This design was run with modified .lib files in place of the original ASAP7 PDK's. Gate delays, capacitances and power were changed (see the excerpt below), so these are not the results of the original ASAP7. The PDK's .lef, .gds and wire RC files are unchanged.

[src/rtl/yousei_pkg.sv]
// Shared definitions for the kernel message path: field widths, opcodes,
// the display FSM encoding and the queued message record.
package yousei_pkg;

  localparam int MSG_W   = 5;
  localparam int PID_W   = 5;
  localparam int ENTRY_W = MSG_W + PID_W;

  localparam logic [5:0] EMIT_MSG    = 6'b011010;
  localparam logic [5:0] ROUND_ROBIN = 6'b011011;
  localparam logic [5:0] SET_PID     = 6'b011100;
  localparam logic [5:0] CREATE_FILE = 6'b011101;

  typedef enum logic {
    IDLE = 1'b0,
    SHOW = 1'b1
  } state_t;

  typedef struct packed {
    logic [PID_W-1:0] pid;
    logic [MSG_W-1:0] msg;
  } msg_entry_t;

  // Width of the hold counter: enough to hold HOLD_CYCLES-1, never zero.
  function automatic int hold_width(input int hold_cycles);
    return ($clog2(hold_cycles) < 1) ? 1 : $clog2(hold_cycles);
  endfunction

endpackage

[src/rtl/msg_display_queue_if.sv]
// Bundle between the environment-variables block (producer), the user
// acknowledge input and the display drivers.
interface msg_display_queue_if #(
  parameter int DEPTH = 4
);
  import yousei_pkg::*;

  localparam int CW = $clog2(DEPTH) + 1;

  // Handshake: MSG_Sign is a valid-only strobe, one message per high cycle,
  // with no ready; the queue always takes it or drops it and flags Overflow.
  logic             MSG_Sign;
  logic [MSG_W-1:0] MSG_OUT;
  logic [PID_W-1:0] PID_in;
  logic             Ack;

  logic [MSG_W-1:0] Disp_Msg;
  logic [PID_W-1:0] Disp_PID;
  logic             Disp_Valid;
  logic             Queue_Full;
  logic             Overflow;
  logic [CW-1:0]    Count;
  state_t           dbg_state;

  modport master (
    output MSG_Sign, MSG_OUT, PID_in, Ack,
    input  Disp_Msg, Disp_PID, Disp_Valid, Queue_Full, Overflow, Count, dbg_state
  );

  modport slave (
    input  MSG_Sign, MSG_OUT, PID_in, Ack,
    output Disp_Msg, Disp_PID, Disp_Valid, Queue_Full, Overflow, Count, dbg_state
  );

endinterface

[src/rtl/msg_fifo.sv]
// Synchronous FIFO with separate occupancy counter; a push while full is
// still accepted when a pop happens on the same edge.
module msg_fifo
  import yousei_pkg::*;
#(
  parameter int DEPTH = 4,
  parameter int W     = ENTRY_W
) (
  input  logic                   clk,
  input  logic                   rst,
  input  logic                   i_push,
  input  logic                   i_pop,
  input  logic [W-1:0]           i_data,
  output logic [W-1:0]           o_data,
  output logic                   o_full,
  output logic                   o_empty,
  output logic                   o_accept,
  output logic [$clog2(DEPTH):0] o_count
);

  localparam int AW = $clog2(DEPTH);

  logic [W-1:0]  r_mem [DEPTH];
  logic [AW-1:0] r_wr_ptr;
  logic [AW-1:0] r_rd_ptr;
  logic [AW:0]   r_count;
  logic          w_pop;
  logic          w_push;

  assign o_full   = (r_count == (AW+1)'(DEPTH));
  assign o_empty  = (r_count == '0);
  assign o_count  = r_count;
  assign o_data   = r_mem[r_rd_ptr];
  assign w_pop    = i_pop && !o_empty;
  assign w_push   = i_push && (!o_full || w_pop);
  assign o_accept = w_push;

  always_ff @(posedge clk or posedge rst) begin
    if (rst) begin
      r_wr_ptr <= '0;
      r_rd_ptr <= '0;
      r_count  <= '0;
    end else begin
      if (w_push) r_wr_ptr <= r_wr_ptr + 1'b1;
      if (w_pop)  r_rd_ptr <= r_rd_ptr + 1'b1;
      case ({w_push, w_pop})
        2'b10:   r_count <= r_count + 1'b1;
        2'b01:   r_count <= r_count - 1'b1;
        default: r_count <= r_count;
      endcase
    end
  end

  // Storage needs no reset: the pointers and count define what is valid.
  always_ff @(posedge clk) begin
    if (w_push) r_mem[r_wr_ptr] <= i_data;
  end

endmodule

[src/rtl/msg_display_queue.sv]
// Queues kernel messages tagged with the current PID and shows them one at a
// time for HOLD_CYCLES clocks, or until the user acknowledges.
module msg_display_queue
  import yousei_pkg::*;
#(
  parameter int DEPTH       = 4,
  parameter int HOLD_CYCLES = 50_000_000
) (
  input  logic                clk,
  input  logic                reset,
  msg_display_queue_if.slave  bus
);

  localparam int            HW        = hold_width(HOLD_CYCLES);
  localparam logic [HW-1:0] HOLD_LOAD = HW'(HOLD_CYCLES - 1);
  localparam int            CW        = $clog2(DEPTH) + 1;

  state_t           r_state;
  state_t           w_next_state;
  logic [HW-1:0]    r_hold;
  logic             r_overflow;
  msg_entry_t       r_disp;

  logic             w_advance;
  logic             w_pop;
  logic             w_disp_valid;
  logic             w_full;
  logic             w_empty;
  logic             w_accept;
  logic [CW-1:0]    w_count;
  msg_entry_t       w_head;

  msg_fifo #(
    .DEPTH (DEPTH),
    .W     (ENTRY_W)
  ) u_fifo (
    .clk      (clk),
    .rst      (reset),
    .i_push   (bus.MSG_Sign),
    .i_pop    (w_pop),
    .i_data   ({bus.PID_in, bus.MSG_OUT}),
    .o_data   (w_head),
    .o_full   (w_full),
    .o_empty  (w_empty),
    .o_accept (w_accept),
    .o_count  (w_count)
  );

  always_ff @(posedge clk or posedge reset) begin
    if (reset) r_state <= IDLE;
    else       r_state <= w_next_state;
  end

  always_comb begin
    w_next_state = r_state;
    case (r_state)
      IDLE:    if (!w_empty) w_next_state = SHOW;
      SHOW:    if (w_advance && w_empty) w_next_state = IDLE;
      default: w_next_state = IDLE;
    endcase
  end

  // Ack and an expired hold counter collapse into one advance.
  always_comb begin
    w_advance    = 1'b0;
    w_pop        = 1'b0;
    w_disp_valid = 1'b0;
    case (r_state)
      IDLE: w_pop = !w_empty;
      SHOW: begin
        w_disp_valid = 1'b1;
        w_advance    = (r_hold == '0) || bus.Ack;
        w_pop        = w_advance && !w_empty;
      end
      default: ;
    endcase
  end

  always_ff @(posedge clk or posedge reset) begin
    if (reset) begin
      r_hold     <= '0;
      r_disp     <= '0;
      r_overflow <= 1'b0;
    end else begin
      if (w_pop) begin
        r_hold <= HOLD_LOAD;
        r_disp <= w_head;
      end else if (r_state == SHOW && r_hold != '0) begin
        r_hold <= r_hold - 1'b1;
      end
      if (bus.MSG_Sign && !w_accept) r_overflow <= 1'b1;
    end
  end

  assign bus.Disp_Msg   = r_disp.msg;
  assign bus.Disp_PID   = r_disp.pid;
  assign bus.Disp_Valid = w_disp_valid;
  assign bus.Queue_Full = w_full;
  assign bus.Overflow   = r_overflow;
  assign bus.Count      = w_count;
  assign bus.dbg_state  = r_state;

endmodule

[src/flat_wrapper.sv]
// flat-port wrapper written by rule: the top's interface ports become plain ports
module msg_display_queue_flat import yousei_pkg::*;
#(
  parameter int DEPTH       = 4,
  parameter int HOLD_CYCLES = 50_000_000
)
  (clk, reset, bus_MSG_Sign, bus_MSG_OUT, bus_PID_in, bus_Ack, bus_Disp_Msg, bus_Disp_PID, bus_Disp_Valid, bus_Queue_Full, bus_Overflow, bus_Count, bus_dbg_state);
  msg_display_queue_if #(.DEPTH(DEPTH)) bus_i ();
  input  logic clk;
  input  logic reset;
  input wire logic [$bits(bus_i.MSG_Sign)-1:0] bus_MSG_Sign;
  input wire logic [$bits(bus_i.MSG_OUT)-1:0] bus_MSG_OUT;
  input wire logic [$bits(bus_i.PID_in)-1:0] bus_PID_in;
  input wire logic [$bits(bus_i.Ack)-1:0] bus_Ack;
  output wire logic [$bits(bus_i.Disp_Msg)-1:0] bus_Disp_Msg;
  output wire logic [$bits(bus_i.Disp_PID)-1:0] bus_Disp_PID;
  output wire logic [$bits(bus_i.Disp_Valid)-1:0] bus_Disp_Valid;
  output wire logic [$bits(bus_i.Queue_Full)-1:0] bus_Queue_Full;
  output wire logic [$bits(bus_i.Overflow)-1:0] bus_Overflow;
  output wire logic [$bits(bus_i.Count)-1:0] bus_Count;
  output wire logic [$bits(bus_i.dbg_state)-1:0] bus_dbg_state;
  assign bus_i.MSG_Sign = bus_MSG_Sign;
  assign bus_i.MSG_OUT = bus_MSG_OUT;
  assign bus_i.PID_in = bus_PID_in;
  assign bus_i.Ack = bus_Ack;
  assign bus_Disp_Msg = bus_i.Disp_Msg;
  assign bus_Disp_PID = bus_i.Disp_PID;
  assign bus_Disp_Valid = bus_i.Disp_Valid;
  assign bus_Queue_Full = bus_i.Queue_Full;
  assign bus_Overflow = bus_i.Overflow;
  assign bus_Count = bus_i.Count;
  assign bus_dbg_state = bus_i.dbg_state;
  msg_display_queue #(.DEPTH(DEPTH), .HOLD_CYCLES(HOLD_CYCLES)) u_core (.clk(clk), .reset(reset), .bus(bus_i));
endmodule
[config.mk]
export PLATFORM = asap7
export DESIGN_NAME = msg_display_queue_flat
export DESIGN_NICKNAME = d
export VERILOG_FILES = /design/src/rtl/yousei_pkg.sv /design/src/rtl/msg_display_queue_if.sv /design/src/rtl/msg_fifo.sv /design/src/rtl/msg_display_queue.sv /design/src/flat_wrapper.sv
export SDC_FILE = /design/constraint.sdc
export NUM_CORES = 1
export LEC_CHECK = 0
export ABC_AREA = 1
export BC_NLDM_LIB_FILES = /design/modified/asap7sc7p5t_AO_RVT_FF_nldm_211120.lib /design/modified/asap7sc7p5t_INVBUF_RVT_FF_nldm_220122.lib /design/modified/asap7sc7p5t_OA_RVT_FF_nldm_211120.lib /design/modified/asap7sc7p5t_SIMPLE_RVT_FF_nldm_211120.lib /design/modified/asap7sc7p5t_SEQ_RVT_FF_nldm_220123.lib
export BUFFER_PORTS_ARGS = -buffer_cell BUFx2_ASAP7_75t_R
export CAP_MARGIN = 20
export CORE_MARGIN = 0.5
export CORE_UTILIZATION = 34
export CORNER = BC
export CTS_BUF_LIST = BUFx4_ASAP7_75t_R BUFx8_ASAP7_75t_R
export CTS_CLUSTER_DIAMETER = 50
export DETAILED_ROUTE_END_ITERATION = 12
export SETUP_SLACK_MARGIN = 2.0
export SLEW_MARGIN = 40
export SYNTH_ARGS = -nofsm -noshare
export SYNTH_HDL_FRONTEND = slang
export SYNTH_SLANG_ARGS = --single-unit
[constraint.sdc]
# times in ps, capacitances in fF
create_clock -name clk -period 320 [get_ports clk]
set_clock_uncertainty 10 [all_clocks]
set_input_delay 16 -clock clk [delete_from_list [all_inputs] [get_ports clk]]
set_output_delay 16 -clock clk [all_outputs]
set_load 1 [all_outputs]
[asap7_excerpts/config.mk]
# Excerpt of asap7/config.mk
# A value set with ?= is a default, which the design's own settings replace.
export DONT_USE_CELLS          = *x1p*_ASAP7* *xp*_ASAP7*
export DONT_USE_CELLS          += SDF* ICG*
export IO_PLACER_H             ?= M4
export IO_PLACER_V             ?= M5
export PLACE_DENSITY ?= 0.60
export MIN_ROUTING_LAYER       ?= M2
export MIN_CLK_ROUTING_LAYER   ?= M4
export MAX_ROUTING_LAYER       ?= M7
[asap7_excerpts/tech.lef]
# Excerpt of asap7/lef/asap7_tech_1x_201209.lef
LAYER M1
  TYPE ROUTING ;
  DIRECTION VERTICAL ;
  PITCH 0.036 ;
  WIDTH 0.018 ;
END M1
LAYER M2
  TYPE ROUTING ;
  DIRECTION HORIZONTAL ;
  WIDTH 0.018 ;
  PITCH 0.045 0.036 ;
END M2
LAYER M3
  TYPE ROUTING ;
  DIRECTION VERTICAL ;
  PITCH 0.036 ;
  WIDTH 0.018 ;
END M3
LAYER M4
  TYPE ROUTING ;
  DIRECTION HORIZONTAL ;
  PITCH 0.048 ;
  WIDTH 0.024 ;
END M4
LAYER M5
  TYPE ROUTING ;
  DIRECTION VERTICAL ;
  PITCH 0.048 ;
  WIDTH 0.024 ;
END M5
LAYER M6
  TYPE ROUTING ;
  DIRECTION HORIZONTAL ;
  PITCH 0.064 ;
  WIDTH 0.032 ;
END M6
LAYER M7
  TYPE ROUTING ;
  DIRECTION VERTICAL ;
  PITCH 0.064 ;
  WIDTH 0.032 ;
  TYPE ROUTING ;
  DIRECTION VERTICAL ;
END M7
# Excerpt of asap7/lef/asap7sc7p5t_28_R_1x_220121a.lef
SITE asap7sc7p5t
  CLASS CORE ;
  SIZE 0.054 BY 0.270 ;
END asap7sc7p5t
[asap7_excerpts/setRC.tcl]
# Excerpt of asap7/setRC.tcl
# Resistance in kohm and capacitance in fF, per um of wire. Final timing uses extracted values instead.
set_layer_rc -layer M2 -resistance 4.62311E-02 -capacitance 1.84542E-01
set_layer_rc -layer M3 -resistance 3.63251E-02 -capacitance 1.53955E-01
set_layer_rc -layer M4 -resistance 2.03083E-02 -capacitance 1.89434E-01
set_layer_rc -layer M5 -resistance 1.93005E-02 -capacitance 1.71593E-01
set_layer_rc -layer M6 -resistance 1.18619E-02 -capacitance 1.76146E-01
set_layer_rc -layer M7 -resistance 1.25311E-02 -capacitance 1.47030E-01
set_wire_rc -signal -resistance 3.23151E-02 -capacitance 1.73323E-01
set_wire_rc -clock -resistance 5.13971E-02 -capacitance 1.44549E-01
[asap7_excerpts/modified/cells.lib]
/* modified .lib (not the original values) */
/* An excerpt, not the whole library; the values are the modified ones that the flow read. Cells:
   for some kinds of gate, the type with the most total area after synthesis (run 1). It also covers
   part of the worst setup path after layout (run 1). Some of that path's arcs have their delay
   table, with only the index points near the path's slews and loads. The other tables are samples,
   cut to their first index points. Units and nominal conditions, the same in each file, are given
   once. Other cells, attributes and tables are omitted. */
/* /design/modified/asap7sc7p5t_AO_RVT_FF_nldm_211120.lib (modified) */
library (asap7sc7p5t_AO_RVT_FF_nldm_211120) {
  delay_model : table_lookup;
  capacitive_load_unit (1,ff);
  leakage_power_unit : "1pW";
  time_unit : "1ps";
  voltage_unit : "1V";
  input_threshold_pct_fall : 50;
  input_threshold_pct_rise : 50;
  nom_voltage : 0.77;
  output_threshold_pct_fall : 50;
  output_threshold_pct_rise : 50;
  slew_lower_threshold_pct_fall : 10;
  slew_lower_threshold_pct_rise : 10;
  slew_upper_threshold_pct_fall : 90;
  slew_upper_threshold_pct_rise : 90;
  lu_table_template (delay_template_7x7_x1) {
    variable_1 : input_net_transition;
    variable_2 : total_output_net_capacitance;
  }
  cell (AO21x1_ASAP7_75t_R) {
    area : 0.08748;
    leakage_power () {
      value : 91.0368;
    }
    pin (Y) {
      direction : output;
      function : "(A1 * A2) + (B)";
      max_capacitance : 46.08;
    }
    pin (A1) {
      direction : input;
      capacitance : 0.601408;
    }
    pin (A2) {
      direction : input;
      capacitance : 0.615148;
    }
    pin (B) {
      direction : input;
      capacitance : 0.615429;
    }
  }
  cell (AOI21x1_ASAP7_75t_R) {
    area : 0.11664;
    pin (Y) {
      direction : output;
      function : "(!A1 * !B) + (!A2 * !B)";
      max_capacitance : 23.04;
      timing () {
        related_pin : "A2";
        timing_sense : negative_unate;
        timing_type : combinational;
        cell_rise (delay_template_7x7_x1) {
          index_1 ("10, 20, 40");
          index_2 ("1.44, 2.88, 5.76");
          values ( \
            "7.57059, 10.1962, 15.3848", \
            "9.06322, 11.9017, 17.1415", \
            "11.2383, 14.5412, 20.3937" \
          );
        }
      }
    }
    pin (A1) {
      direction : input;
      capacitance : 1.2026;
    }
    pin (A2) {
      direction : input;
      capacitance : 1.05708;
    }
    pin (B) {
      direction : input;
      capacitance : 1.20437;
    }
  }
}
/* /design/modified/asap7sc7p5t_INVBUF_RVT_FF_nldm_220122.lib (modified) */
library (asap7sc7p5t_INVBUF_RVT_FF_nldm_211120) {
  lu_table_template (delay_template_7x7_x1) {
    variable_1 : input_net_transition;
    variable_2 : total_output_net_capacitance;
  }
  cell (BUFx2_ASAP7_75t_R) {
    area : 0.0729;
    leakage_power () {
      value : 113.942;
    }
    pin (Y) {
      direction : output;
      function : "A";
      max_capacitance : 92.16;
      timing () {
        related_pin : "A";
        timing_sense : positive_unate;
        timing_type : combinational;
        cell_rise (delay_template_7x7_x1) {
          index_1 ("5, 10, 20");
          index_2 ("1.44, 2.88");
          values ( \
            "8.59811, 10.1477", \
            "9.63125, 11.1769", \
            "11.4622, 12.9981" \
          );
        }
      }
    }
    pin (A) {
      direction : input;
      capacitance : 0.577042;
    }
  }
  cell (INVx1_ASAP7_75t_R) {
    area : 0.04374;
    leakage_power () {
      value : 30.9854;
    }
    pin (Y) {
      direction : output;
      function : "!A";
      max_capacitance : 46.08;
    }
    pin (A) {
      direction : input;
      capacitance : 0.587996;
    }
  }
  cell (INVx2_ASAP7_75t_R) {
    area : 0.05832;
    pin (Y) {
      direction : output;
      function : "!A";
      max_capacitance : 92.16;
      timing () {
        related_pin : "A";
        timing_sense : negative_unate;
        timing_type : combinational;
        cell_fall (delay_template_7x7_x1) {
          index_1 ("10, 20");
          index_2 ("5.76, 11.52, 23.04, 46.08");
          values ( \
            "13.9457, 22.3678, 38.989, 72.4458", \
            "17.6887, 26.2629, 42.9532, 76.1751" \
          );
        }
      }
    }
    pin (A) {
      direction : input;
      capacitance : 1.13559;
    }
  }
}
/* /design/modified/asap7sc7p5t_OA_RVT_FF_nldm_211120.lib (modified) */
library (asap7sc7p5t_OA_RVT_FF_nldm_211120) {
  lu_table_template (delay_template_7x7_x1) {
    variable_1 : input_net_transition;
    variable_2 : total_output_net_capacitance;
  }
  cell (OA21x2_ASAP7_75t_R) {
    area : 0.10206;
    leakage_power () {
      value : 188.245;
    }
    pin (Y) {
      direction : output;
      function : "(A1 * B) + (A2 * B)";
      max_capacitance : 92.16;
      timing () {
        related_pin : "A1";
        timing_sense : positive_unate;
        timing_type : combinational;
        cell_rise (delay_template_7x7_x1) {
          index_1 ("5, 10, 20");
          index_2 ("1.44, 2.88");
          values ( \
            "18.6205, 21.6333", \
            "20.3604, 23.3739", \
            "23.6963, 26.6787" \
          );
        }
      }
    }
    pin (A1) {
      direction : input;
      capacitance : 0.754396;
    }
    pin (A2) {
      direction : input;
      capacitance : 0.791158;
    }
    pin (B) {
      direction : input;
      capacitance : 0.776312;
    }
  }
}
/* /design/modified/asap7sc7p5t_SIMPLE_RVT_FF_nldm_211120.lib (modified) */
library (asap7sc7p5t_SIMPLE_RVT_FF_nldm_250407) {
  lu_table_template (delay_template_7x7) {
    variable_1 : input_net_transition;
    variable_2 : total_output_net_capacitance;
  }
  power_lut_template (power_template_7x7) {
    variable_1 : input_transition_time;
    variable_2 : total_output_net_capacitance;
  }
  cell (AND3x1_ASAP7_75t_R) {
    area : 0.08748;
    cell_leakage_power : 56.0996;
    leakage_power () {
      value : 56.0996;
    }
    pin (Y) {
      direction : output;
      function : "(A * B * C)";
      max_capacitance : 46.08;
      timing () {
        related_pin : "A";
        timing_sense : positive_unate;
        timing_type : combinational;
        cell_rise (delay_template_7x7) {
          index_1 ("5, 10");
          index_2 ("0.72, 1.44, 2.88");
          values ( \
            "12.6672, 14.7259, 18.2413", \
            "13.677, 15.7243, 19.2343" \
          );
        }
      }
    }
    pin (A) {
      direction : input;
      capacitance : 0.783986;
    }
    pin (B) {
      direction : input;
      capacitance : 0.734936;
    }
    pin (C) {
      direction : input;
      capacitance : 0.7745;
    }
  }
  cell (NAND2x1_ASAP7_75t_R) {
    area : 0.08748;
    cell_leakage_power : 121.948;
    leakage_power () {
      value : 121.948;
    }
    pin (Y) {
      direction : output;
      function : "(!A) + (!B)";
      max_capacitance : 46.08;
      timing () {
        related_pin : "B";
        timing_sense : negative_unate;
        timing_type : combinational;
        cell_rise (delay_template_7x7) {
          index_1 ("20, 40, 80");
          index_2 ("0.72, 1.44");
          values ( \
            "7.83604, 10.0152", \
            "10.3972, 13.2522", \
            "14.2347, 17.994" \
          );
        }
      }
      internal_power () {
        related_pin : "B";
        rise_power (power_template_7x7) {
          index_1 ("5, 10");
          index_2 ("0.72, 1.44, 2.88");
          values ( \
            "0.31338, 0.342626, 0.369385", \
            "0.285821, 0.311195, 0.340708" \
          );
        }
      }
    }
    pin (A) {
      direction : input;
      capacitance : 1.2732;
    }
    pin (B) {
      direction : input;
      capacitance : 1.27505;
    }
  }
  cell (NAND2x2_ASAP7_75t_R) {
    area : 0.1458;
    pin (Y) {
      direction : output;
      function : "(!A) + (!B)";
      max_capacitance : 92.16;
      timing () {
        related_pin : "A";
        timing_sense : negative_unate;
        timing_type : combinational;
        cell_rise (delay_template_7x7) {
          index_1 ("20, 40");
          index_2 ("2.88, 5.76, 11.52");
          values ( \
            "11.4308, 14.6382, 20.6817", \
            "15.2117, 19.3942, 26.1433" \
          );
        }
      }
    }
    pin (A) {
      direction : input;
      capacitance : 2.47693;
    }
    pin (B) {
      direction : input;
      capacitance : 2.62168;
    }
  }
  cell (NOR2x1_ASAP7_75t_R) {
    area : 0.08748;
    cell_leakage_power : 44.038;
    leakage_power () {
      value : 44.038;
    }
    pin (Y) {
      direction : output;
      function : "(!A * !B)";
      max_capacitance : 46.08;
      internal_power () {
        related_pin : "B";
        rise_power (power_template_7x7) {
          index_1 ("5, 10");
          index_2 ("0.72, 1.44");
          values ( \
            "0.780921, 0.798968", \
            "0.760856, 0.775822" \
          );
        }
      }
    }
    pin (A) {
      direction : input;
      capacitance : 1.19838;
    }
    pin (B) {
      direction : input;
      capacitance : 1.21461;
    }
  }
  cell (NOR2x2_ASAP7_75t_R) {
    area : 0.1458;
    pin (Y) {
      direction : output;
      function : "(!A * !B)";
      max_capacitance : 92.16;
      timing () {
        related_pin : "A";
        timing_sense : negative_unate;
        timing_type : combinational;
        cell_fall (delay_template_7x7) {
          index_1 ("5, 10, 20");
          index_2 ("5.76, 11.52");
          values ( \
            "11.7068, 18.2219", \
            "13.1972, 19.7319", \
            "16.2124, 22.7957" \
          );
        }
      }
    }
    pin (A) {
      direction : input;
      capacitance : 2.31914;
    }
    pin (B) {
      direction : input;
      capacitance : 2.44924;
    }
  }
  cell (OR4x1_ASAP7_75t_R) {
    area : 0.10206;
    cell_leakage_power : 103.801;
    leakage_power () {
      value : 103.801;
    }
    pin (Y) {
      direction : output;
      function : "(A) + (B) + (C) + (D)";
      max_capacitance : 46.08;
      timing () {
        related_pin : "A";
        timing_sense : positive_unate;
        timing_type : combinational;
        cell_rise (delay_template_7x7) {
          index_1 ("5, 10, 20");
          index_2 ("0.72, 1.44");
          values ( \
            "9.16288, 11.0548", \
            "10.4721, 12.3663", \
            "12.2768, 14.2087" \
          );
        }
      }
    }
    pin (A) {
      direction : input;
      capacitance : 0.716054;
    }
    pin (B) {
      direction : input;
      capacitance : 0.668873;
    }
    pin (C) {
      direction : input;
      capacitance : 0.667444;
    }
    pin (D) {
      direction : input;
      capacitance : 0.687183;
    }
  }
  cell (TIEHIx1_ASAP7_75t_R) {
    area : 0.04374;
    cell_leakage_power : 1.19349;
    leakage_power () {
      value : 1.19349;
    }
    pin (H) {
      direction : output;
      function : "1";
    }
  }
  cell (XOR2x2_ASAP7_75t_R) {
    area : 0.16038;
    cell_leakage_power : 162.452;
    leakage_power () {
      value : 162.452;
    }
    pin (Y) {
      direction : output;
      function : "(A * !B) + (!A * B)";
      max_capacitance : 92.16;
      timing () {
        related_pin : "A";
        timing_sense : non_unate;
        timing_type : combinational;
        cell_rise (delay_template_7x7) {
          index_1 ("5, 10, 20");
          index_2 ("1.44, 2.88");
          values ( \
            "16.899, 18.7903", \
            "17.9725, 19.8668", \
            "19.8394, 21.7353" \
          );
        }
      }
    }
    pin (A) {
      direction : input;
      capacitance : 1.07549;
    }
    pin (B) {
      direction : input;
      capacitance : 1.16828;
    }
  }
}
/* /design/modified/asap7sc7p5t_SEQ_RVT_FF_nldm_220123.lib (modified) */
library (asap7sc7p5t_SEQ_RVT_FF_nldm_220123) {
  lu_table_template (delay_template_7x7) {
    variable_1 : input_net_transition;
    variable_2 : total_output_net_capacitance;
  }
  power_lut_template (passive_power_template_7x1) {
    variable_1 : input_transition_time;
  }
  cell (DFFASRHQNx1_ASAP7_75t_R) {
    area : 0.37908;
    leakage_power () {
      value : 179.231;
    }
    pin (QN) {
      direction : output;
      function : "IQN";
      max_capacitance : 46.08;
      timing () {
        related_pin : "CLK";
        timing_sense : non_unate;
        timing_type : rising_edge;
        cell_fall (delay_template_7x7) {
          index_1 ("5, 10, 20, 40");
          index_2 ("2.88, 5.76, 11.52");
          values ( \
            "31.7945, 38.3451, 48.9095", \
            "32.8403, 39.3889, 49.9529", \
            "34.7474, 41.2964, 51.8585", \
            "37.561, 44.1153, 54.6838" \
          );
        }
      }
    }
    pin (CLK) {
      direction : input;
      capacitance : 0.603782;
      internal_power () {
        when : "(!D * !RESETN * !SETN * !QN)";
        rise_power (passive_power_template_7x1) {
          index_1 ("5, 10, 20");
          values ( \
            "0.25422, 0.250542, 0.246979" \
          );
        }
      }
    }
    pin (D) {
      direction : input;
      capacitance : 0.748115;
    }
    pin (RESETN) {
      direction : input;
      capacitance : 0.963491;
    }
    pin (SETN) {
      direction : input;
      capacitance : 1.39735;
    }
    ff (IQN,IQNN) {
      clear : "!SETN";
      clocked_on : "CLK";
      next_state : "!D";
      preset : "!RESETN";
    }
  }
}
# results with the modified .lib
## After elaboration in Yosys (flattened, before gate mapping)

Memory sizes are Yosys's and may differ from the RTL's. A register that Yosys moved wholly into a read port is not among the register bits.
Index checks and enable logic that the tools add are counted.

- Bits in registers: 35
- Input bits: 14
- Bits in writable memories: 40
- Logic and storage cells: 43
- Memories: 1

- Add/sub/neg operators: 5
- Reductions and logical operators: 16
- Bitwise logic cells: 1
- Mux-type cells: 11
- Equal/unequal tests: 3

Memories:

| name | words | width | rd ports | clocked after Yosys merged registers in | write ports | line | text |
|---|---|---|---|---|---|---|---|
| u_core.u_fifo.r_mem | 4 | 10 | 1 | 1 | 1 | msg_fifo.sv:23 | `logic [W-1:0] r_mem [DEPTH];` |

Operators by type and width:

| cell | number |
|---|---|
| $mux W26 | 2 |
| $logic_not A26 Y1 | 1 |
| $reduce_bool A26 Y1 | 1 |
| $sub A26 B1 Y26 const B | 1 |
| $logic_and A1 B1 Y1 | 6 |
| $mux W1 | 6 |
| $pmux W3 S2 | 1 |
| $add A2 B1 Y2 const B | 2 |
| $pmux W1 S2 | 2 |
| $reduce_bool A2 Y1 | 2 |
| $add A3 B1 Y3 const B | 1 |
| $eq A3 B3 Y1 const B | 1 |
| $logic_not A1 Y1 | 3 |
| $logic_not A3 Y1 | 1 |
| $sub A3 B1 Y3 const B | 1 |
| $eq A2 B1 Y1 const B | 1 |
| $eq A2 B2 Y1 const B | 1 |
| $logic_or A1 B1 Y1 | 2 |
| $not A1 Y1 | 1 |

## Depth between registers and ports, before layout

Gate-level depths: netlist (run 1).

- Depth after elaboration: 9
- Depth in mapped cells: 12
- Depth with buffers taken out: 10

## By module

From an unflattened synthesis (run 1), not the netlist that was laid out.

- Cells, all modules: 518
- Area, all modules: 69.999 µm²

By module, submodules not included:

| module | instances | seq. area each (µm²) | cells each | area each (µm²) |
|---|---|---|---|---|
| msg_display_queue | 1 | 14.405 | 262 | 35.721 |
| msg_fifo | 1 | 14.318 | 256 | 34.278 |

## Least setup slack after synthesis (run 1)

OpenSTA, ideal clock, no wires.

- Path type: register to register
- From: register u_core.r_hold[0]
- To: memory u_core.u_fifo.r_mem[1][0] (netlist bit)
- Clock period less this slack: 200.4 ps
- Cell stages (with the launch flop): 12
- Arrival time: 180.3 ps
- Slack: 119.6 ps
- Setup time: 10.1 ps
- Cell sequence: DFFASRHQNx1 > NAND2x2 > NOR2x2 > NAND2x2 > NOR2x2 > AOI21x1 > AOI21x1 > NAND2x2 > INVx2 > BUFx6f > NOR2x1 > AO21x2

- Word-level cells in the longest chain between the ends: 9

RTL lines:

| element | line | text |
|---|---|---|
| start, declared | msg_display_queue.sv:20 | `logic [HW-1:0] r_hold;` |
| start signal, assigned | msg_display_queue.sv:89 | `r_hold <= r_hold - 1'b1;` |
| $logic_not A26 Y1 | msg_display_queue.sv:72 | `w_advance = (r_hold == '0) \|\| bus.Ack;` |
| $logic_or A1 B1 Y1 | msg_display_queue.sv:72 |  |
| $logic_and A1 B1 Y1 | msg_display_queue.sv:73 | `w_pop = w_advance && !w_empty;` |
| $pmux W1 S2 | msg_display_queue.sv:68 | `case (r_state)` |
| $logic_and A1 B1 Y1 | msg_fifo.sv:34 | `assign w_pop = i_pop && !o_empty;` |
| $logic_or A1 B1 Y1 | msg_fifo.sv:35 | `assign w_push = i_push && (!o_full \|\| w_pop);` |
| $logic_and A1 B1 Y1 | msg_fifo.sv:35 |  |
| $mux W1 | msg_fifo.sv:56 | `if (w_push) r_mem[r_wr_ptr] <= i_data;` |
| $mux W1 (implied by the code) | msg_fifo.sv:56 |  |
| end, declared | msg_fifo.sv:23 |  |

No other way between the ends.

## Worst setup path after layout (run 1)

- From: register u_core.r_hold[0]
- To: memory u_core.u_fifo.r_mem[2][6] (netlist bit)

Same word-level chain as after synthesis.

## Use of the excerpt's cells after synthesis (run 1)

Cells by type:

| library cell | number | area of all instances (µm²) |
|---|---|---|
| DFFASRHQNx1 | 45 | 17.059 |
| NOR2x1 | 74 | 6.474 |
| NAND2x1 | 57 | 4.986 |
| AO21x1 | 50 | 4.374 |
| AOI21x1 | 37 | 4.316 |
| INVx1 | 66 | 2.887 |
| XOR2x2 | 16 | 2.566 |
| AND3x1 | 18 | 1.575 |
| BUFx2 | 14 | 1.021 |
| NAND2x2 | 6 | 0.875 |
| OA21x2 | 8 | 0.816 |
| NOR2x2 | 2 | 0.292 |
| OR4x1 | 2 | 0.204 |
| INVx2 | 3 | 0.175 |
| TIEHIx1 | 1 | 0.044 |
| types not in the excerpt (12) | 102 | 18.560 |
| total | 501 | 66.222 |

## Slew, load and delay along the final worst setup path (run 1)

With extracted wires. A load is pins plus wire; the timer also models wire resistance, so a delay can differ from the table's value at that load.

- Path type: register to register
- Launch clock arrival: 32.8 ps

Arcs:

| library cell | pins | transitions | input wire delay (ps) | slew at the input (ps) | load capacitance (fF) | arc delay (ps) | output arrival (ps) |
|---|---|---|---|---|---|---|---|
| DFFASRHQNx1 | CLK -> QN | rise -> fall | 0.0 | 15.6 | 5.55 | 39.7 | 72.6 |
| NAND2x2 | A -> Y | fall -> rise | 0.5 | 27.9 | 3.47 | 13.6 | 86.6 |
| NOR2x2 | A -> Y | rise -> fall | 0.3 | 15.4 | 9.04 | 18.1 | 105.0 |
| NAND2x2 | A -> Y | fall -> rise | 1.2 | 28.0 | 5.39 | 15.9 | 122.1 |
| NOR2x2 | A -> Y | rise -> fall | 0.4 | 19.7 | 8.17 | 18.2 | 140.8 |
| AOI21x1 | A2 -> Y | fall -> rise | 1.5 | 26.8 | 4.60 | 15.6 | 157.8 |
| AOI21x1 | A2 -> Y | rise -> fall | 1.1 | 25.0 | 11.44 | 20.9 | 179.8 |
| NAND2x1 | B -> Y | fall -> rise | 3.5 | 43.6 | 1.19 | 12.6 | 196.0 |
| INVx2 | A -> Y | rise -> fall | 0.1 | 14.1 | 21.40 | 34.9 | 231.0 |
| NOR2x1 | B -> Y | fall -> rise | 7.3 | 78.0 | 0.76 | 14.1 | 252.3 |
| AO21x2 | B -> Y | rise -> rise | 0.1 | 18.8 | 0.61 | 10.2 | 262.6 |
| BUFx2 | A -> Y | rise -> rise | 0.0 | 5.9 | 0.84 | 8.1 | 270.8 |

- Arrival time: 270.9 ps
- Data required time: 337.7 ps
- Slack: 66.8 ps

# results with the modified .lib
==> results of run 1 <==
[power groups by stage]
stage                     logic (mW)  clock network, mW  registers (mW)
after floorplan                0.871                  0           0.629
after global placement         0.949                  0           0.645
after detailed placement       0.955                  0           0.646
after CTS                      0.993              0.257           0.637
after global routing            1.04              0.270           0.646
final                          0.989              0.253           0.635
[Yosys cell counts (all sizes together)]
cell       count
AO22           1
AND2          11
DFFASRHQN     45
AOI21         37
XOR2          16
NAND2         63
TIEHI          1
OAI21          2
XNOR2          2
AND3          18
AND4           1
OR4            2
INV           69
BUF           23
DFFHQN        40
NAND3          6
OR2            1
AO21          71
NOR2          76
AO32           8
OA21           8
[worst min-delay path by stage]
stage / startpoint / to / slack [ps] / cells past startpoint
after floorplan: bus_MSG_Sign / u_core.bus.Overflow / 8 / 1
after global placement: bus_MSG_Sign / u_core.bus.Overflow / 17 / 2
after detailed placement: bus_MSG_Sign / u_core.bus.Overflow / 17 / 2
after CTS: bus_MSG_Sign / u_core.u_fifo.o_count[1] / 2 / 5
after global routing: bus_MSG_Sign / u_core.u_fifo.o_count[1] / 3 / 5
final: bus_MSG_Sign / u_core.u_fifo.o_count[1] / 3 / 5
[area by class of cell]
type                            instances  area share
Sequential cell                        85       0.374
Timing Repair Buffer                   79      0.0761
Multi-Input combinational cell        323       0.421
Tap cell                              102      0.0387
Clock buffer                            9      0.0120
Clock inverter                          7      0.0121
Inverter                               69      0.0402
Tie cell                               45      0.0256
[worst reg2reg max path: cells and delay by family (launching register included)]
kind	cells	stage delay (ps)
flip-flops	1	40
AO/OA/AOI/OAI	3	49
buffers and inverters	2	43
AND/OR/NAND/NOR	6	106
[registers in the layout, summed over array words and instances, names as in the netlist]
name / cells
u_core.u_fifo.r_rd_ptr: 2
u_core.bus.dbg_state: 1
u_core.bus.Overflow: 1
u_core.bus.Disp_PID: 5
u_core.u_fifo.r_mem: 40
u_core.u_fifo.r_wr_ptr: 2
u_core.r_hold: 26
u_core.u_fifo.o_count: 3
u_core.bus.Disp_Msg: 5
[kinds of logic after synthesis]
logic type	count (synthesis)	share of synthesized area
and+or+nand+nor	178	0.249
buffers and inverters	92	0.0771
xor gates and xnor gates	18	0.0436
AOI/OAI and AO/OA	127	0.196
other	1	0.000661
DFF	85	0.434
[metrics by stage]
stage	util	total power, mW
2_1_floorplan	-	1.50
3_3_place_gp	0.376	1.59
3_5_place_dp	0.376	1.60
4_1_cts	0.402	1.89
5_1_grt	0.402	1.95
6_report	0.402	1.88
[routing by layer]
layer | vias to the layer above | part of all wire | GRT usage
M1 | 1764 | - | -
M2 | 2332 | 0.41 | 0.138
M3 | 153 | 0.51 | 0.135
M4 | 32 | 0.056 | 0.0231
M5 | 0 | 0.023 | 0.0180
M6 | 0 | 0 | 0
M7 | - | 0 | 0
==> run_results.csv, run 1 <==
group,metric,value,unit
run_status,status,"completed",
routing,route.m4.wl,62,um
setup_path,path_cells,"NAND2x2 -> NOR2x2 -> NAND2x2 -> NOR2x2 -> AOI21x1 -> AOI21x1 -> NAND2x1 -> INVx2 -> NOR2x1 -> AO21x2 -> BUFx2",
power_and_ir_drop,peakVddDrop,0.00507,V
cts,cts_sinks,85,
synthesis,yosysTopAreaCell,"DFFASRHQNx1",
setup_path,crit_path_start,"u_core.r_hold[0]",
timing,max_freq,3.95,GHz
timing,rsz0062_at_grt,"false",
power_and_ir_drop,leakagePower,45.7,nW
timing,timing.slew.headroom,0.531,
finish,multi_input_area,32.4,um2
setup_path,worst_r2r_startpoint,"u_core.r_hold[0]",
routing,wl_m3,571,um
synthesis,synth_top_area_share,0.258,
routing,drc,0,
cts,cts_tree,"done",
routing,first_iter_violations,52,
floorplanning,die_y,15.0,um
setup_path,slowest_delay,40,ps
floorplanning,rows,51,
finish,diodes,0,
floorplanning,core,191,um2
finish,postLayoutCellArea,76.8,um2
power_and_ir_drop,power_frac_seq,0.338,
timing,timing.final.hold_violations,0,
setup_path,worst-path-stages,11,
setup_path,setup.worst_path.end,"u_core.u_fifo.r_mem[2][6]",
floorplanning,start_util,0.347,
place,dp_hpwl,760,um
cts,h-tree-depth,3,
synthesis,ys_seq_area_frac,0.434,
setup_path,startpoint_type,"register",
power_and_ir_drop,clockPowerShare,0.135,
power_and_ir_drop,switching_share,0.427,
finish,seq_area,28.7,um2
synthesis,synth_seq_cells,85,
global_route,grt_max_degree,46,
cts,root_buffer,"BUFx4",
setup_path,cp-end-kind,"register",
finish,fillers,927,
timing,finalSetupViolCount,0,
setup_path,r2r_slack,67,ps
floorplanning,dieArea,224,um2
timing,finalSetupTns,0,ps
synthesis,syn_area_per_cell,0.132,um2
global_route,track_usage,0.0645,
cts,cts_buffers,9,
cts,cts_setup_buffers,0,
setup_path,path_max_fanout,20,
setup_path,worstSetupPathType,"register to register",
finish,mostFrequentLayoutCells,"NOR2x1, BUFx2, INVx1",
place,place_ws,74.9,ps
synthesis,syn_area,66.2,um2
synthesis,synthCells,501,
cts,cts_hold_repair.buffers,43,
place,gp_congestion,0.532,
timing,period_minus_slack,253,ps
hold_path,hold_path.class,"primary input to register",
routing,wl_per_cell,1.54,um
place,port_buffers,30,
run,cap_violations,0,
finish,finalNonFillerCells,719,
finish,area_growth,16.0,%
power_and_ir_drop,intPower,1.08,mW
cts,clock_path_buffers,2,
finish,layout_commonest_cell,"NOR2x1",
place,placed_cell_area,71.8,um2
finish,fin_nets,626,
cts,cts_resized,0,
global_route,grt_overflow,0,
timing,finalMaxSlewViolations,0,
setup_path,critPathBufInv,2,
cts,path_clk_slew,16,ps
power_and_ir_drop,power_density,24400,nW/um2
timing,timing.final.ws_setup,66.8,ps
cts,clock_latency,33,ps
setup_path,crit_slowest_cell,"DFFASRHQNx1",
floorplanning,pin_count,31,
timing,worst_pin_slew,150,ps
setup_path,regToRegEndpoint,"u_core.u_fifo.r_mem[2][6]",
routing,via_count,4281,
routing,first_pass_iters,4,
routing,drt-total-wl,1110,um
synthesis,synth_warnings,1,
routing,vias_per_cell,5.95,
timing,fin_crit_sh,0.791,
setup_path,required,338,ps
finish,drive_above_1_share,0.269,
setup_path,cp_top_family,"simple AND/OR/NAND/NOR gates",
timing,holdWs,3.34,ps
floorplanning,die_w,15.0,um
synthesis,synthTopCellsByArea,"DFFASRHQNx1, DFFHQNx1, NOR2x1",
place,dp.cells,660,
synthesis,ys_types,27,
global_route,grt_pass1_wl,1890,um
power_and_ir_drop,p_sw,802,uW
global_route,grt_pass1_vias,4186,
routing,wl_m2,450,um
setup_path,reg2reg_depth,11,
routing,antenna_left,0,
setup_path,cp.arrival,271,ps
power_and_ir_drop,p_comb_frac,0.527,
(Power assumes the default switching activity.)
==> run 2, diff against run 1 <==
==> constraint.sdc (replaced) <==
# times in ps, capacitances in fF
create_clock -name clk -period 255 [get_ports clk]
set_clock_uncertainty 10 [all_clocks]
set_input_delay 12.75 -clock clk [delete_from_list [all_inputs] [get_ports clk]]
set_output_delay 12.75 -clock clk [all_outputs]
set_load 1 [all_outputs]
# results with the modified .lib
==> run 2 against run 1 <==
- worst setup slack worse by 40 ps
- critical path depth rose by 1
- non-clock buffer count increased by 13
- maximum frequency rose by 11%
- highest routed layer unchanged
==> run_results.csv, run 2 (synthesis gave the netlist of run 1 again) <==
group,metric,value,unit
floorplanning,die_w,15.0,um
cts,cts_sinks,85,
setup_path,startpoint_type,"register",
setup_path,path_max_fanout,13,
timing,finalMaxSlewViolations,0,
timing,fin_crit_sh,0.896,
run_status,status,"completed",
finish,mostFrequentLayoutCells,"BUFx2, NOR2x1, INVx1",
power_and_ir_drop,power_density,30200,nW/um2
finish,largest_reg_flops,40,
place,dp.cells,670,
cts,cts_tree,"done",
floorplanning,dieArea,224,um2
finish,diodes,0,
hold_path,hold_path.class,"primary input to register",
global_route,grt_pass1_vias,4332,
cts,h-tree-depth,3,
setup_path,cp-end-kind,"register",
timing,timing.final.hold_violations,0,
cts,cts_buffers,9,
timing,max_freq,4.38,GHz
place,dp_hpwl,817,um
finish,fillers,970,
setup_path,crit_top_cell,"NAND2x2",
setup_path,slowest_delay,40,ps
cts,clock_latency,34,ps
place,gp_congestion,0.549,
global_route,grt_pass1_wl,1990,um
global_route,grt_overflow,0,
cts,root_buffer,"BUFx4",
routing,route.m4.wl,63,um
timing,timing.slew.headroom,0.705,
routing,via_count,4439,
run,cap_violations,0,
place,port_buffers,30,
setup_path,crit_slowest_cell,"DFFASRHQNx1",
floorplanning,pin_count,31,
timing,period_minus_slack,229,ps
routing,wl_m3,592,um
timing,holdWs,2.53,ps
setup_path,required,273,ps
finish,drive_above_1_share,0.284,
cts,clock_path_buffers,2,
routing,drt-total-wl,1160,um
global_route,grt_max_degree,46,
power_and_ir_drop,leakagePower,47.2,nW
routing,wl_per_cell,1.58,um
routing,vias_per_cell,6.06,
timing,finalSetupTns,0,ps
routing,first_pass_iters,4,
global_route,track_usage,0.0678,
setup_path,cp.arrival,247,ps
setup_path,path_cells,"NAND2x2 -> NOR2x2 -> NAND2x2 -> NOR2x2 -> AOI21x1 -> AOI21x1 -> NAND2x2 -> INVx2 -> BUFx6f -> NOR2x1 -> AO21x2 -> BUFx2",
timing,worst_pin_slew,94.5,ps
floorplanning,core,191,um2
routing,first_iter_violations,90,
finish,fin_nets,639,
routing,drc,0,
floorplanning,die_y,15.0,um
finish,finalNonFillerCells,732,
timing,finalSetupViolCount,0,
finish,layout_commonest_cell,"BUFx2",
floorplanning,start_util,0.347,
finish,top_regs,"u_core.u_fifo.r_mem x40, u_core.r_hold x26",
finish,top_register,"u_core.u_fifo.r_mem",
cts,cts_setup_buffers,0,
setup_path,worstSetupPathType,"register to register",
power_and_ir_drop,total_power,2.37,mW
power_and_ir_drop,peakVddDrop,0.00654,V
routing,wl_m2,480,um
timing,rsz0062_at_grt,"false",
floorplanning,rows,51,
finish,area_growth,18.5,%
cts,path_clk_slew,15,ps
routing,antenna_left,0,
-- run 2: layer usage --
layer | up-vias | global-route usage | part of all wire
M1 | 1790 | - | -
M5 | 0 | 0.0151 | 0.017
M7 | - | 0 | 0
M3 | 155 | 0.138 | 0.51
M2 | 2464 | 0.155 | 0.42
M6 | 0 | 0 | 0
M4 | 30 | 0.0227 | 0.054
-- run 2: worst max-delay path, delay by kind of cell, from the launching register on --
| family | cells | cell delay, ps |
|---|---|---|
| flops | 1 | 40 |
| compound gates | 3 | 37 |
| buf+inv | 3 | 42 |
| simple gates | 6 | 84 |
-- run 2: stage by stage --
step	utilization	worst slack, ps	instance area, um2
global placement	0.381	37.8	72.9
finish	0.410	26.5	78.4
detailed placement	0.381	34.1	72.9
global route	0.410	16.5	78.4
floorplan	-	54.6	68.1
CTS	0.410	29.3	78.4
-- run 2: final timing paths --
| kind | to | slack [ps] | cells after the start | start |
|---|---|---|---|---|
| worst max-delay path | u_core.u_fifo.r_mem[1][9] | 26 | 12 | u_core.r_hold[0] |
| worst min-delay path | u_core.bus.dbg_state | 3 | 4 | bus_Ack |
| worst max register to register | u_core.u_fifo.r_mem[1][9] | 26 | 12 | u_core.r_hold[0] |
| worst min register to register | u_core.r_hold[9] | 23 | 2 | u_core.r_hold[9] |
| max in group asynchronous | u_core.r_hold[20] | 200 | 5 | reset |
| min in group asynchronous | u_core.bus.Disp_Msg[2] | 8 | 5 | reset |
-- run 2: area by class of cell --
cell class	instances	area, um2	area share
tie	45	1.97	0.0251
inverter	69	3.08	0.0392
clock inverter	7	1.31	0.0167
timing repair buffer	92	7.12	0.0907
sequential	85	28.7	0.366
tap	102	2.97	0.0379
multi-input combinational	323	32.4	0.412
clock buffer	9	0.919	0.0117
-- run 2: power by group --
| group | internal (mW) | switching [mW] | leakage [nW] | total [mW] |
|---|---|---|---|---|
| registers | 0.624 | 0.174 | 10.7 | 0.798 |
| clock network | 0.0937 | 0.219 | 1.45 | 0.313 |
| logic | 0.643 | 0.618 | 35.0 | 1.26 |
| total | 1.36 | 1.01 | 47.2 | 2.37 |
-- run 2: repair_timing --
item,4_1_cts,5_1_grt
hold buffers,45,1
endpoints found under the hold margin,67,4
gates resized for setup,0,0
